--- config.mk ---
export PLATFORM = ihp-sg13g2
export DESIGN_NAME = cnn_conv_engine
export DESIGN_NICKNAME = d
export VERILOG_FILES = /design/src/rtl/cnn_conv_engine.sv
export SDC_FILE = /design/constraint.sdc
export NUM_CORES = 1
export LEC_CHECK = 0
export BUFFER_PORTS_ARGS = -buffer_cell sg13g2_buf_4
export CORE_AREA = 18 18 309 312
export DETAILED_ROUTE_END_ITERATION = 16
export DIE_AREA = 0 0 327 330
export MAX_ROUTING_LAYER = Metal4
export SYNTH_ARGS = -nofsm -noshare
export SYNTH_HDL_FRONTEND = slang
export SYNTH_SLANG_ARGS = --single-unit
--- constraint.sdc ---
create_clock -name clk -period 4.05 [get_ports clk]
set_clock_uncertainty 0.1 [all_clocks]
set_input_delay 0.405 -clock clk [delete_from_list [all_inputs] [get_ports clk]]
set_output_delay 0.405 -clock clk [all_outputs]
set_load 0.05 [all_outputs]
--- src/rtl/cnn_conv_engine.sv ---
// Convolution engine: streams kernels and image windows from memory, multiply-accumulates
// each window, post-processes (shift, optional ReLU, saturate) and writes one result per pixel.
module cnn_conv_engine #(
    parameter int unsigned KERNEL_COUNT = 4,
    parameter int unsigned IMG_DIM      = 16,
    parameter int unsigned KER_DIM      = 4,
    parameter int unsigned DATA_W       = 8,
    parameter int unsigned ADDR_W       = 10,
    parameter int unsigned FRAC         = 0
) (
    input  logic              clk,
    input  logic              rst,
    input  logic              start,
    input  logic [ADDR_W-1:0] img_base,
    input  logic [ADDR_W-1:0] ker_base,
    input  logic [ADDR_W-1:0] out_base,
    input  logic              stride2,
    input  logic              relu_en,
    output logic              rd_en,
    output logic [ADDR_W-1:0] rd_addr,
    input  logic [DATA_W-1:0] rd_data,
    output logic              wr_en,
    output logic [ADDR_W-1:0] wr_addr,
    output logic [DATA_W-1:0] wr_data,
    output logic              busy,
    output logic              done
);

    localparam int unsigned KK    = KER_DIM * KER_DIM;
    localparam int unsigned CNT_W = $clog2(KK + 1);
    localparam int unsigned IDX_W = (KK > 1) ? $clog2(KK) : 1;
    localparam int unsigned ACC_W = 2 * DATA_W + $clog2(KK);
    localparam int unsigned PRD_W = 2 * DATA_W;
    localparam int unsigned OD1   = IMG_DIM - KER_DIM + 1;
    localparam int unsigned OD2   = (IMG_DIM - KER_DIM) / 2 + 1;
    localparam int unsigned OD_W  = $clog2(OD1 + 1);
    localparam int unsigned K_W   = (KERNEL_COUNT > 1) ? $clog2(KERNEL_COUNT) : 1;

    localparam logic signed [ACC_W-1:0] SAT_MAX = ACC_W'((2 ** (DATA_W - 1)) - 1);
    localparam logic signed [ACC_W-1:0] SAT_MIN = ~SAT_MAX;

    typedef enum logic [2:0] {
        IDLE,
        LOAD_KER,
        MAC,
        WRITE,
        DONE
    } state_t;

    state_t                     state_q, state_d;
    logic [CNT_W-1:0]           cnt_q, cnt_d;
    logic [OD_W-1:0]            orow_q, orow_d, ocol_q, ocol_d;
    logic [K_W-1:0]             k_q, k_d;
    logic signed [ACC_W-1:0]    acc_q, acc_d;
    logic [ADDR_W-1:0]          img_base_q, img_base_d, ker_base_q, ker_base_d;
    logic                       stride_q, stride_d, relu_q, relu_d;
    logic [ADDR_W-1:0]          wptr_q, wptr_d;
    logic signed [DATA_W-1:0]   w_q [KK];
    logic signed [DATA_W-1:0]   w_d [KK];

    logic                       rd_en_q, rd_en_d, wr_en_q, wr_en_d;
    logic                       busy_q, busy_d, done_q, done_d;
    logic [ADDR_W-1:0]          rd_addr_q, rd_addr_d, wr_addr_q, wr_addr_d;
    logic [DATA_W-1:0]          wr_data_q, wr_data_d;

    logic [IDX_W-1:0]           widx_c;
    logic signed [PRD_W-1:0]    prod_c;
    logic signed [ACC_W-1:0]    acc_base_c, sh_c;
    logic [OD_W-1:0]            od_c;
    int unsigned                sm_c, ki_c, kj_c, row_c, col_c;

    assign rd_en   = rd_en_q;
    assign rd_addr = rd_addr_q;
    assign wr_en   = wr_en_q;
    assign wr_addr = wr_addr_q;
    assign wr_data = wr_data_q;
    assign busy    = busy_q;
    assign done    = done_q;

    // Sequencing: cnt is the cycle index inside LOAD_KER/MAC; data for read n lands at cnt n+1.
    always_comb begin : fsm_comb
        state_d    = state_q;
        cnt_d      = cnt_q;
        orow_d     = orow_q;
        ocol_d     = ocol_q;
        k_d        = k_q;
        acc_d      = acc_q;
        img_base_d = img_base_q;
        ker_base_d = ker_base_q;
        stride_d   = stride_q;
        relu_d     = relu_q;
        wptr_d     = wptr_q;
        w_d        = w_q;
        widx_c     = IDX_W'(cnt_q - CNT_W'(1));
        prod_c     = PRD_W'($signed(rd_data)) * PRD_W'(w_q[widx_c]);
        acc_base_c = (cnt_q == CNT_W'(1)) ? '0 : acc_q;
        od_c       = stride_q ? OD_W'(OD2) : OD_W'(OD1);

        unique case (state_q)
            IDLE: begin
                if (start) begin
                    state_d    = LOAD_KER;
                    cnt_d      = '0;
                    orow_d     = '0;
                    ocol_d     = '0;
                    k_d        = '0;
                    img_base_d = img_base;
                    ker_base_d = ker_base;
                    stride_d   = stride2;
                    relu_d     = relu_en;
                    wptr_d     = out_base;
                end
            end
            LOAD_KER: begin
                if (cnt_q != '0) w_d[widx_c] = $signed(rd_data);
                if (cnt_q == CNT_W'(KK)) begin
                    state_d = MAC;
                    cnt_d   = '0;
                end else begin
                    cnt_d = cnt_q + CNT_W'(1);
                end
            end
            MAC: begin
                if (cnt_q != '0) acc_d = acc_base_c + ACC_W'(prod_c);
                if (cnt_q == CNT_W'(KK)) begin
                    state_d = WRITE;
                    cnt_d   = '0;
                end else begin
                    cnt_d = cnt_q + CNT_W'(1);
                end
            end
            WRITE: begin
                wptr_d  = wptr_q + ADDR_W'(1);
                cnt_d   = '0;
                state_d = MAC;
                if (ocol_q == od_c - OD_W'(1)) begin
                    ocol_d = '0;
                    if (orow_q == od_c - OD_W'(1)) begin
                        orow_d = '0;
                        if (k_q == K_W'(KERNEL_COUNT - 1)) begin
                            state_d = DONE;
                        end else begin
                            k_d     = k_q + K_W'(1);
                            state_d = LOAD_KER;
                        end
                    end else begin
                        orow_d = orow_q + OD_W'(1);
                    end
                end else begin
                    ocol_d = ocol_q + OD_W'(1);
                end
            end
            DONE:    state_d = IDLE;
            default: state_d = IDLE;
        endcase
    end

    // Registered outputs for the coming cycle, derived from the next-state values.
    always_comb begin : out_comb
        sm_c  = stride_d ? 32'd2 : 32'd1;
        ki_c  = 32'(cnt_d) / KER_DIM;
        kj_c  = 32'(cnt_d) % KER_DIM;
        row_c = 32'(orow_d) * sm_c + ki_c;
        col_c = 32'(ocol_d) * sm_c + kj_c;

        sh_c = acc_d >>> FRAC;
        if (relu_q && sh_c[ACC_W-1]) sh_c = '0;
        if (sh_c > SAT_MAX)      sh_c = SAT_MAX;
        else if (sh_c < SAT_MIN) sh_c = SAT_MIN;

        busy_d    = (state_d != IDLE);
        rd_en_d   = ((state_d == LOAD_KER) || (state_d == MAC)) && (cnt_d < CNT_W'(KK));
        rd_addr_d = '0;
        if (rd_en_d) begin
            if (state_d == LOAD_KER)
                rd_addr_d = ker_base_d + ADDR_W'(32'(k_d) * KK + 32'(cnt_d));
            else
                rd_addr_d = img_base_d + ADDR_W'(row_c * IMG_DIM + col_c);
        end
        wr_en_d   = (state_d == WRITE);
        wr_addr_d = wr_en_d ? wptr_q : '0;
        wr_data_d = wr_en_d ? DATA_W'(sh_c) : '0;
        done_d    = (state_q == DONE);
    end

    always_ff @(posedge clk) begin
        if (rst) begin
            state_q    <= IDLE;
            cnt_q      <= '0;
            orow_q     <= '0;
            ocol_q     <= '0;
            k_q        <= '0;
            acc_q      <= '0;
            img_base_q <= '0;
            ker_base_q <= '0;
            stride_q   <= 1'b0;
            relu_q     <= 1'b0;
            wptr_q     <= '0;
            w_q        <= '{default: '0};
            rd_en_q    <= 1'b0;
            rd_addr_q  <= '0;
            wr_en_q    <= 1'b0;
            wr_addr_q  <= '0;
            wr_data_q  <= '0;
            busy_q     <= 1'b0;
            done_q     <= 1'b0;
        end else begin
            state_q    <= state_d;
            cnt_q      <= cnt_d;
            orow_q     <= orow_d;
            ocol_q     <= ocol_d;
            k_q        <= k_d;
            acc_q      <= acc_d;
            img_base_q <= img_base_d;
            ker_base_q <= ker_base_d;
            stride_q   <= stride_d;
            relu_q     <= relu_d;
            wptr_q     <= wptr_d;
            w_q        <= w_d;
            rd_en_q    <= rd_en_d;
            rd_addr_q  <= rd_addr_d;
            wr_en_q    <= wr_en_d;
            wr_addr_q  <= wr_addr_d;
            wr_data_q  <= wr_data_d;
            busy_q     <= busy_d;
            done_q     <= done_d;
        end
    end

endmodule

* Word-level counts from Yosys, hierarchy flattened *
Cells that the tools add are included.

operators by class
  $add $sub $neg = 14
  $mul = 3
  magnitude comparators = 5
  equal/unequal tests = 13
  multiplexer cells = 45
  bitwise operators = 3
  reduce and logical (&&, ||, !) cells = 15

operators with widths
  operator                 number
  $bwmux W128              1
  $mux W20                 4
  $mux W10                 6
  $bmux W8 S4              1
  $demux W8 S4             1
  $mux W8                  4
  $mux W4                  6
  $add A10 B7 Y10          2
  $add A20 B16 Y20         1
  $gt A20 B8 Y1 const B    1
  $lt A20 B8 Y1 const B    1
  $pmux W10 S2             1
  $mux W3                  6
  $mul A8 B8 Y16           1
  $pmux W4 S2              2
  $pmux W5 S3              1
  $eq A3 B2 Y1 const B     4
  $mul A4 B2 Y6            2
  $pmux W3 S4              1
  $add A10 B1 Y10 const B  1
  $add A10 B10 Y10         1
  $mux W2                  5
  $mux W5                  2
  $add A4 B1 Y4 const B    2
  30 further kinds         41

word-level totals
  bits in registers = 230
  input bits = 43
  output and inout bits = 32
  word-level logic and storage cells = 133

* Logic depth before layout (Yosys ltp) *
  depth after elaboration = 14
  depth in mapped cells = 34
  depth with buffers taken out = 20

* Least setup slack after synthesis *
OpenSTA, ideal clock, no wires.

  path type = flip-flop to flip-flop
  start = register cnt_q[1]
  end = register wr_data_q[0], in the netlist wr_data[0]
  library setup time = 129 ps
  arrival = 3609 ps
  required time = 3821 ps
  setup slack = 212 ps
  cell stages (with the launch flop) = 29
  buffers on the path = 9
  clock period less this slack = 3838 ps
  path through = dfrbpq_1 buf_8 buf_16 buf_16 mux2_1 mux4_1 a221oi_1 buf_2 xnor2_1 xnor2_1 buf_2 nand2b_1 buf_1 mux2_1 xnor2_1 mux2_1 buf_4 a21o_1 nor3_1 o21ai_1 a221oi_1 buf_2 nand2b_1 o21ai_1 mux2_1 nand4_1 nor4_2 buf_8 a22oi_1

on the way
  longest elaborated chain between the ends = 14
  elaborated cells on any way between the ends = 25
  those cells by class = add/sub (2); mul (1); order compare (2); eq/ne (3); mux (12); bitwise (2); reduce/logical (3)

RTL lines
  element                                     line  RTL
  start: declaration                          51    logic [CNT_W-1:0] cnt_q, cnt_d;
  start signal: assignment                    209   cnt_q <= cnt_d;
  $sub A4 B1 Y4                               94    widx_c = IDX_W'(cnt_q - CNT_W'(1));
  $not A4 Y5 (implied by the code)            95    prod_c = PRD_W'($signed(rd_data)) * PRD_W'(w_q[widx_c]);
  $bmux W8 S4                                 95
  $mux W8 (implied by the code) (2 in a row)  95
  $mul A8 B8 Y16                              95
  $add A20 B16 Y20                            124   if (cnt_q != '0) acc_d = acc_base_c + ACC_W'(prod_c);
  $mux W20                                    124
  $mux W20                                    99    unique case (state_q)
  $logic_and A1 B1 Y1                         167   if (relu_q && sh_c[ACC_W-1]) sh_c = '0;
  $mux W20                                    167
  $lt A20 B8 Y1                               169   else if (sh_c < SAT_MIN) sh_c = SAT_MIN;
  $mux W8                                     169
  $mux W7                                     168   if (sh_c > SAT_MAX) sh_c = SAT_MAX;
  end signal: assignment                      224   wr_data_q <= wr_data_d;
  end: declaration                            64    logic [DATA_W-1:0] wr_data_q, wr_data_d;

Several ways; a longest one is shown, not always the timed one. The select of a mux whose other input is x is not followed.
A chain may end at the register's enable or synchronous reset.

* Final worst setup path *
  start = register cnt_q[1]
  end = register wr_data_q[2], in the netlist wr_data[2]

The elaborated chain is that of the path after synthesis.

==> impl_metrics.yaml <==
run_status:
  outcome: "complete, but fails checks"
  violations: "negative setup slack"
min_path:
  hp-start: "w_q[12]"
  min_path_cells: 2
  whs_endpoint: "w_q[12]"
  hold_class: "reg2reg"
run:
  maxCapViolCount: 0
critical_path:
  worstPathArrival_ns: 4.52
  cp-start-kind: "flop"
  path_max_fanout: 8
  crit_path_max_incr_delay_ns: 0.25
  r2r_start: "cnt_q[1]"
  r2r_cells: 32
  worstSetupPathType: "reg2reg"
  worstSetupEndpointType: "flop"
  r2r_slack_ns: -0.44
  worst_path_most_repeated_cell: "buf_2"
  worstReg2RegEnd: "wr_data[2]"
  critPathRequiredTime_ns: 4.08
  crit_slowest_cell: "a221oi_1"
cells_and_area:
  final_nets: 3827
  nFillCells: 4911
  multi_input_area_um2: 23000
  stdcell_area_um2: 46700
  antenna_cells: 0
  drive_gt1_share_pct: 10.6
  mostFrequentLayoutCell: "buf_1"
  area_growth_syn_to_layout_pct: 23.5
  final_cell_mix: "buf_1, nand2_1, a21oi_1"
  instances_no_fill: 3786
  register_area_um2: 11300
yosys:
  yosysSeqAreaShare_pct: 29.8
  syn_avg_cell_area_um2: 12.9
  synth_top_area_share_pct: 29.8
  synth_area_leaders: "dfrbpq_1, nand2_1, a21oi_1, xnor2_1, buf_1"
  syn_area_um2: 37800
  ys_ff_latch: 230
  yosysWarnings: 1
  synth_cell_types: 41
  synth_top_area_cell: "dfrbpq_1"
  synth_cells: 2923
placed_design:
  place_ws_ns: -0.483
  place.gp.congestion: 0.674
  dp_hpwl_um: 76100
  postPlaceCellArea_um2: 42900
  numPortBuffers: 74
  dp_cells: 3591
timing:
  setup_ws_ns: -0.440
  max_slew_margin_pct: 64.5
  period_share_pct: 111
  tightest_slew_ns: 0.891
  hold_viol_final: 0
  rsz0062_at_grt: "true"
  fmax_ghz: 0.223
  maxSlewViolCount: 0
  setup_viol: 13
  min_period_ns: 4.49
  drv_fanout: 0
floorplan:
  core_um2: 84500
  die_area_um2: 108000
  fp.dieW_um: 327
  tap_cells: 0
  die_h_um: 330
  num_rows: 77
  start_util_pct: 44.7
  ios: 75
global_route:
  grt_remaining_overflow: 0
  grt_usage_pct: 15.5
  grt_max_degree: 9
  antenna_found_initial: 0
  first_global_vias: 21900
  grt_pass1_wl_um: 146000
detailed_routing:
  ant_nets: 0
  drtPass1Iterations: 5
  drcViolationCount: 0
  drtIter0Drc: 1692
  wl_um: 95100
  vias_per_cell: 6.16
  wl_per_cell_um: 25.1
  vias: 23314
clock_network:
  cts_hold_buf: 0
  clkLatencyLatePin_ns: 0.27
  cts_buffer_depth: 3
  htree_levels: 3
  tritoncts.num_buffers: 38
  cts_tree: "done"
  path_clk_slew_ns: 0.02
  cts.sinks: 230
  root_buffer: "buf_16"
power:
  power_density_nw_per_um2: 130
  power_mw: 6.06
  ir_drop_mv: 3.14
  p_leak_nw: 2590
power by group:
group | total, mW | switching (mW) | internal [mW]
clock | 2.22 | 0.742 | 1.47
combinational | 0.709 | 0.419 | 0.290
sequential | 3.13 | 0.0130 | 3.12
cells by family after synthesis:
logic type             count (synthesis)  share of synthesized area [%]
AND/OR/NAND/NOR                     1278                           29.0
AO/OA/AOI/OAI                        702                           19.0
multiplexers                          89                           4.64
buffers and inverters                436                           10.4
flip-flops                           230                           29.8
XOR/XNOR                             187                           7.18
other                                  1                         0.0192
registers in the layout, indices dropped and copies added, names as in the netlist, 5 cells and up:
register and flops:
acc_q 20, wptr_q 10, rd_addr 10, wr_data 8, wr_addr 10, cnt_q 5, ker_base_q 10, w_q 128
img_base_q 10
area by class of cell:
cell class,count,area share [%]
Multi-Input combinational cell,2256,49.2
Sequential cell,230,24.1
Timing Repair Buffer,970,18.4
Clock buffer,41,3.98
Tie cell,230,3.57
Inverter,58,0.687
Clock inverter,1,0.0155
worst max-delay path: cells and delay by family, from the launching register on:
kind | cells | cell delay, ns
and+or+nand+nor | 9 | 1.04
DFF | 1 | 0.21
muxes | 1 | 0.19
AOI/OAI and AO/OA | 10 | 1.52
buffers and inverters | 12 | 1.30
cell usage after synthesis (all sizes together):
master and instances:
nor3 112, dfrbpq 230, or2 39, xnor2 145
xor2 42, nand4 34, nor4 32, a22oi 58
inv 58, o21ai 211, and4 11, or3 20
a21oi 289, mux2 82, tiehi 1, and2 71
buf 378, and3 37, nand2b 64, nand3 85
mux4 7, a21o 66, nor2 232, nor2b 46
a221oi 78, or4 10, nand2 462, nand3b 23
through the flow:
stage          setup TNS (ns)  util, %  hold slack, ns
5_1_grt                 -7.35     55.3           0.176
2_1_floorplan               0        -           0.166
6_report                -3.80     55.3           0.193
4_1_cts                 -1.02     54.4           0.186
3_5_place_dp            -4.65     50.8           0.190
3_3_place_gp            -3.12     50.8           0.185
routing by layer:
layer	vias up	GRT usage, %	wire [um]
Metal1	11631	-	-
Metal2	10586	29.3	48800
Metal3	1097	16.4	39200
Metal4	0	0.573	7120
Metal5	-	-	0
worst max path at each step:
stage | startpoint | end | slack (ns) | cells after the start
finish | cnt_q[1] | wr_data[2] | -0.44 | 32
detailed placement | cnt_q[1] | wr_data[2] | -0.48 | 30
floorplan | cnt_q[1] | wr_data[0] | 0.21 | 28
global placement | cnt_q[1] | wr_data[2] | -0.37 | 26
global route | cnt_q[1] | wr_data[2] | -0.67 | 32
CTS | cnt_q[1] | wr_data[2] | -0.14 | 31
what timing repair did:
action	4_1_cts	5_1_grt
pin swaps	98	98
setup buffers	89	68
resized for setup	96	51
endpoints found under the setup margin	15	15
Power figures use the tool's default switching activity.
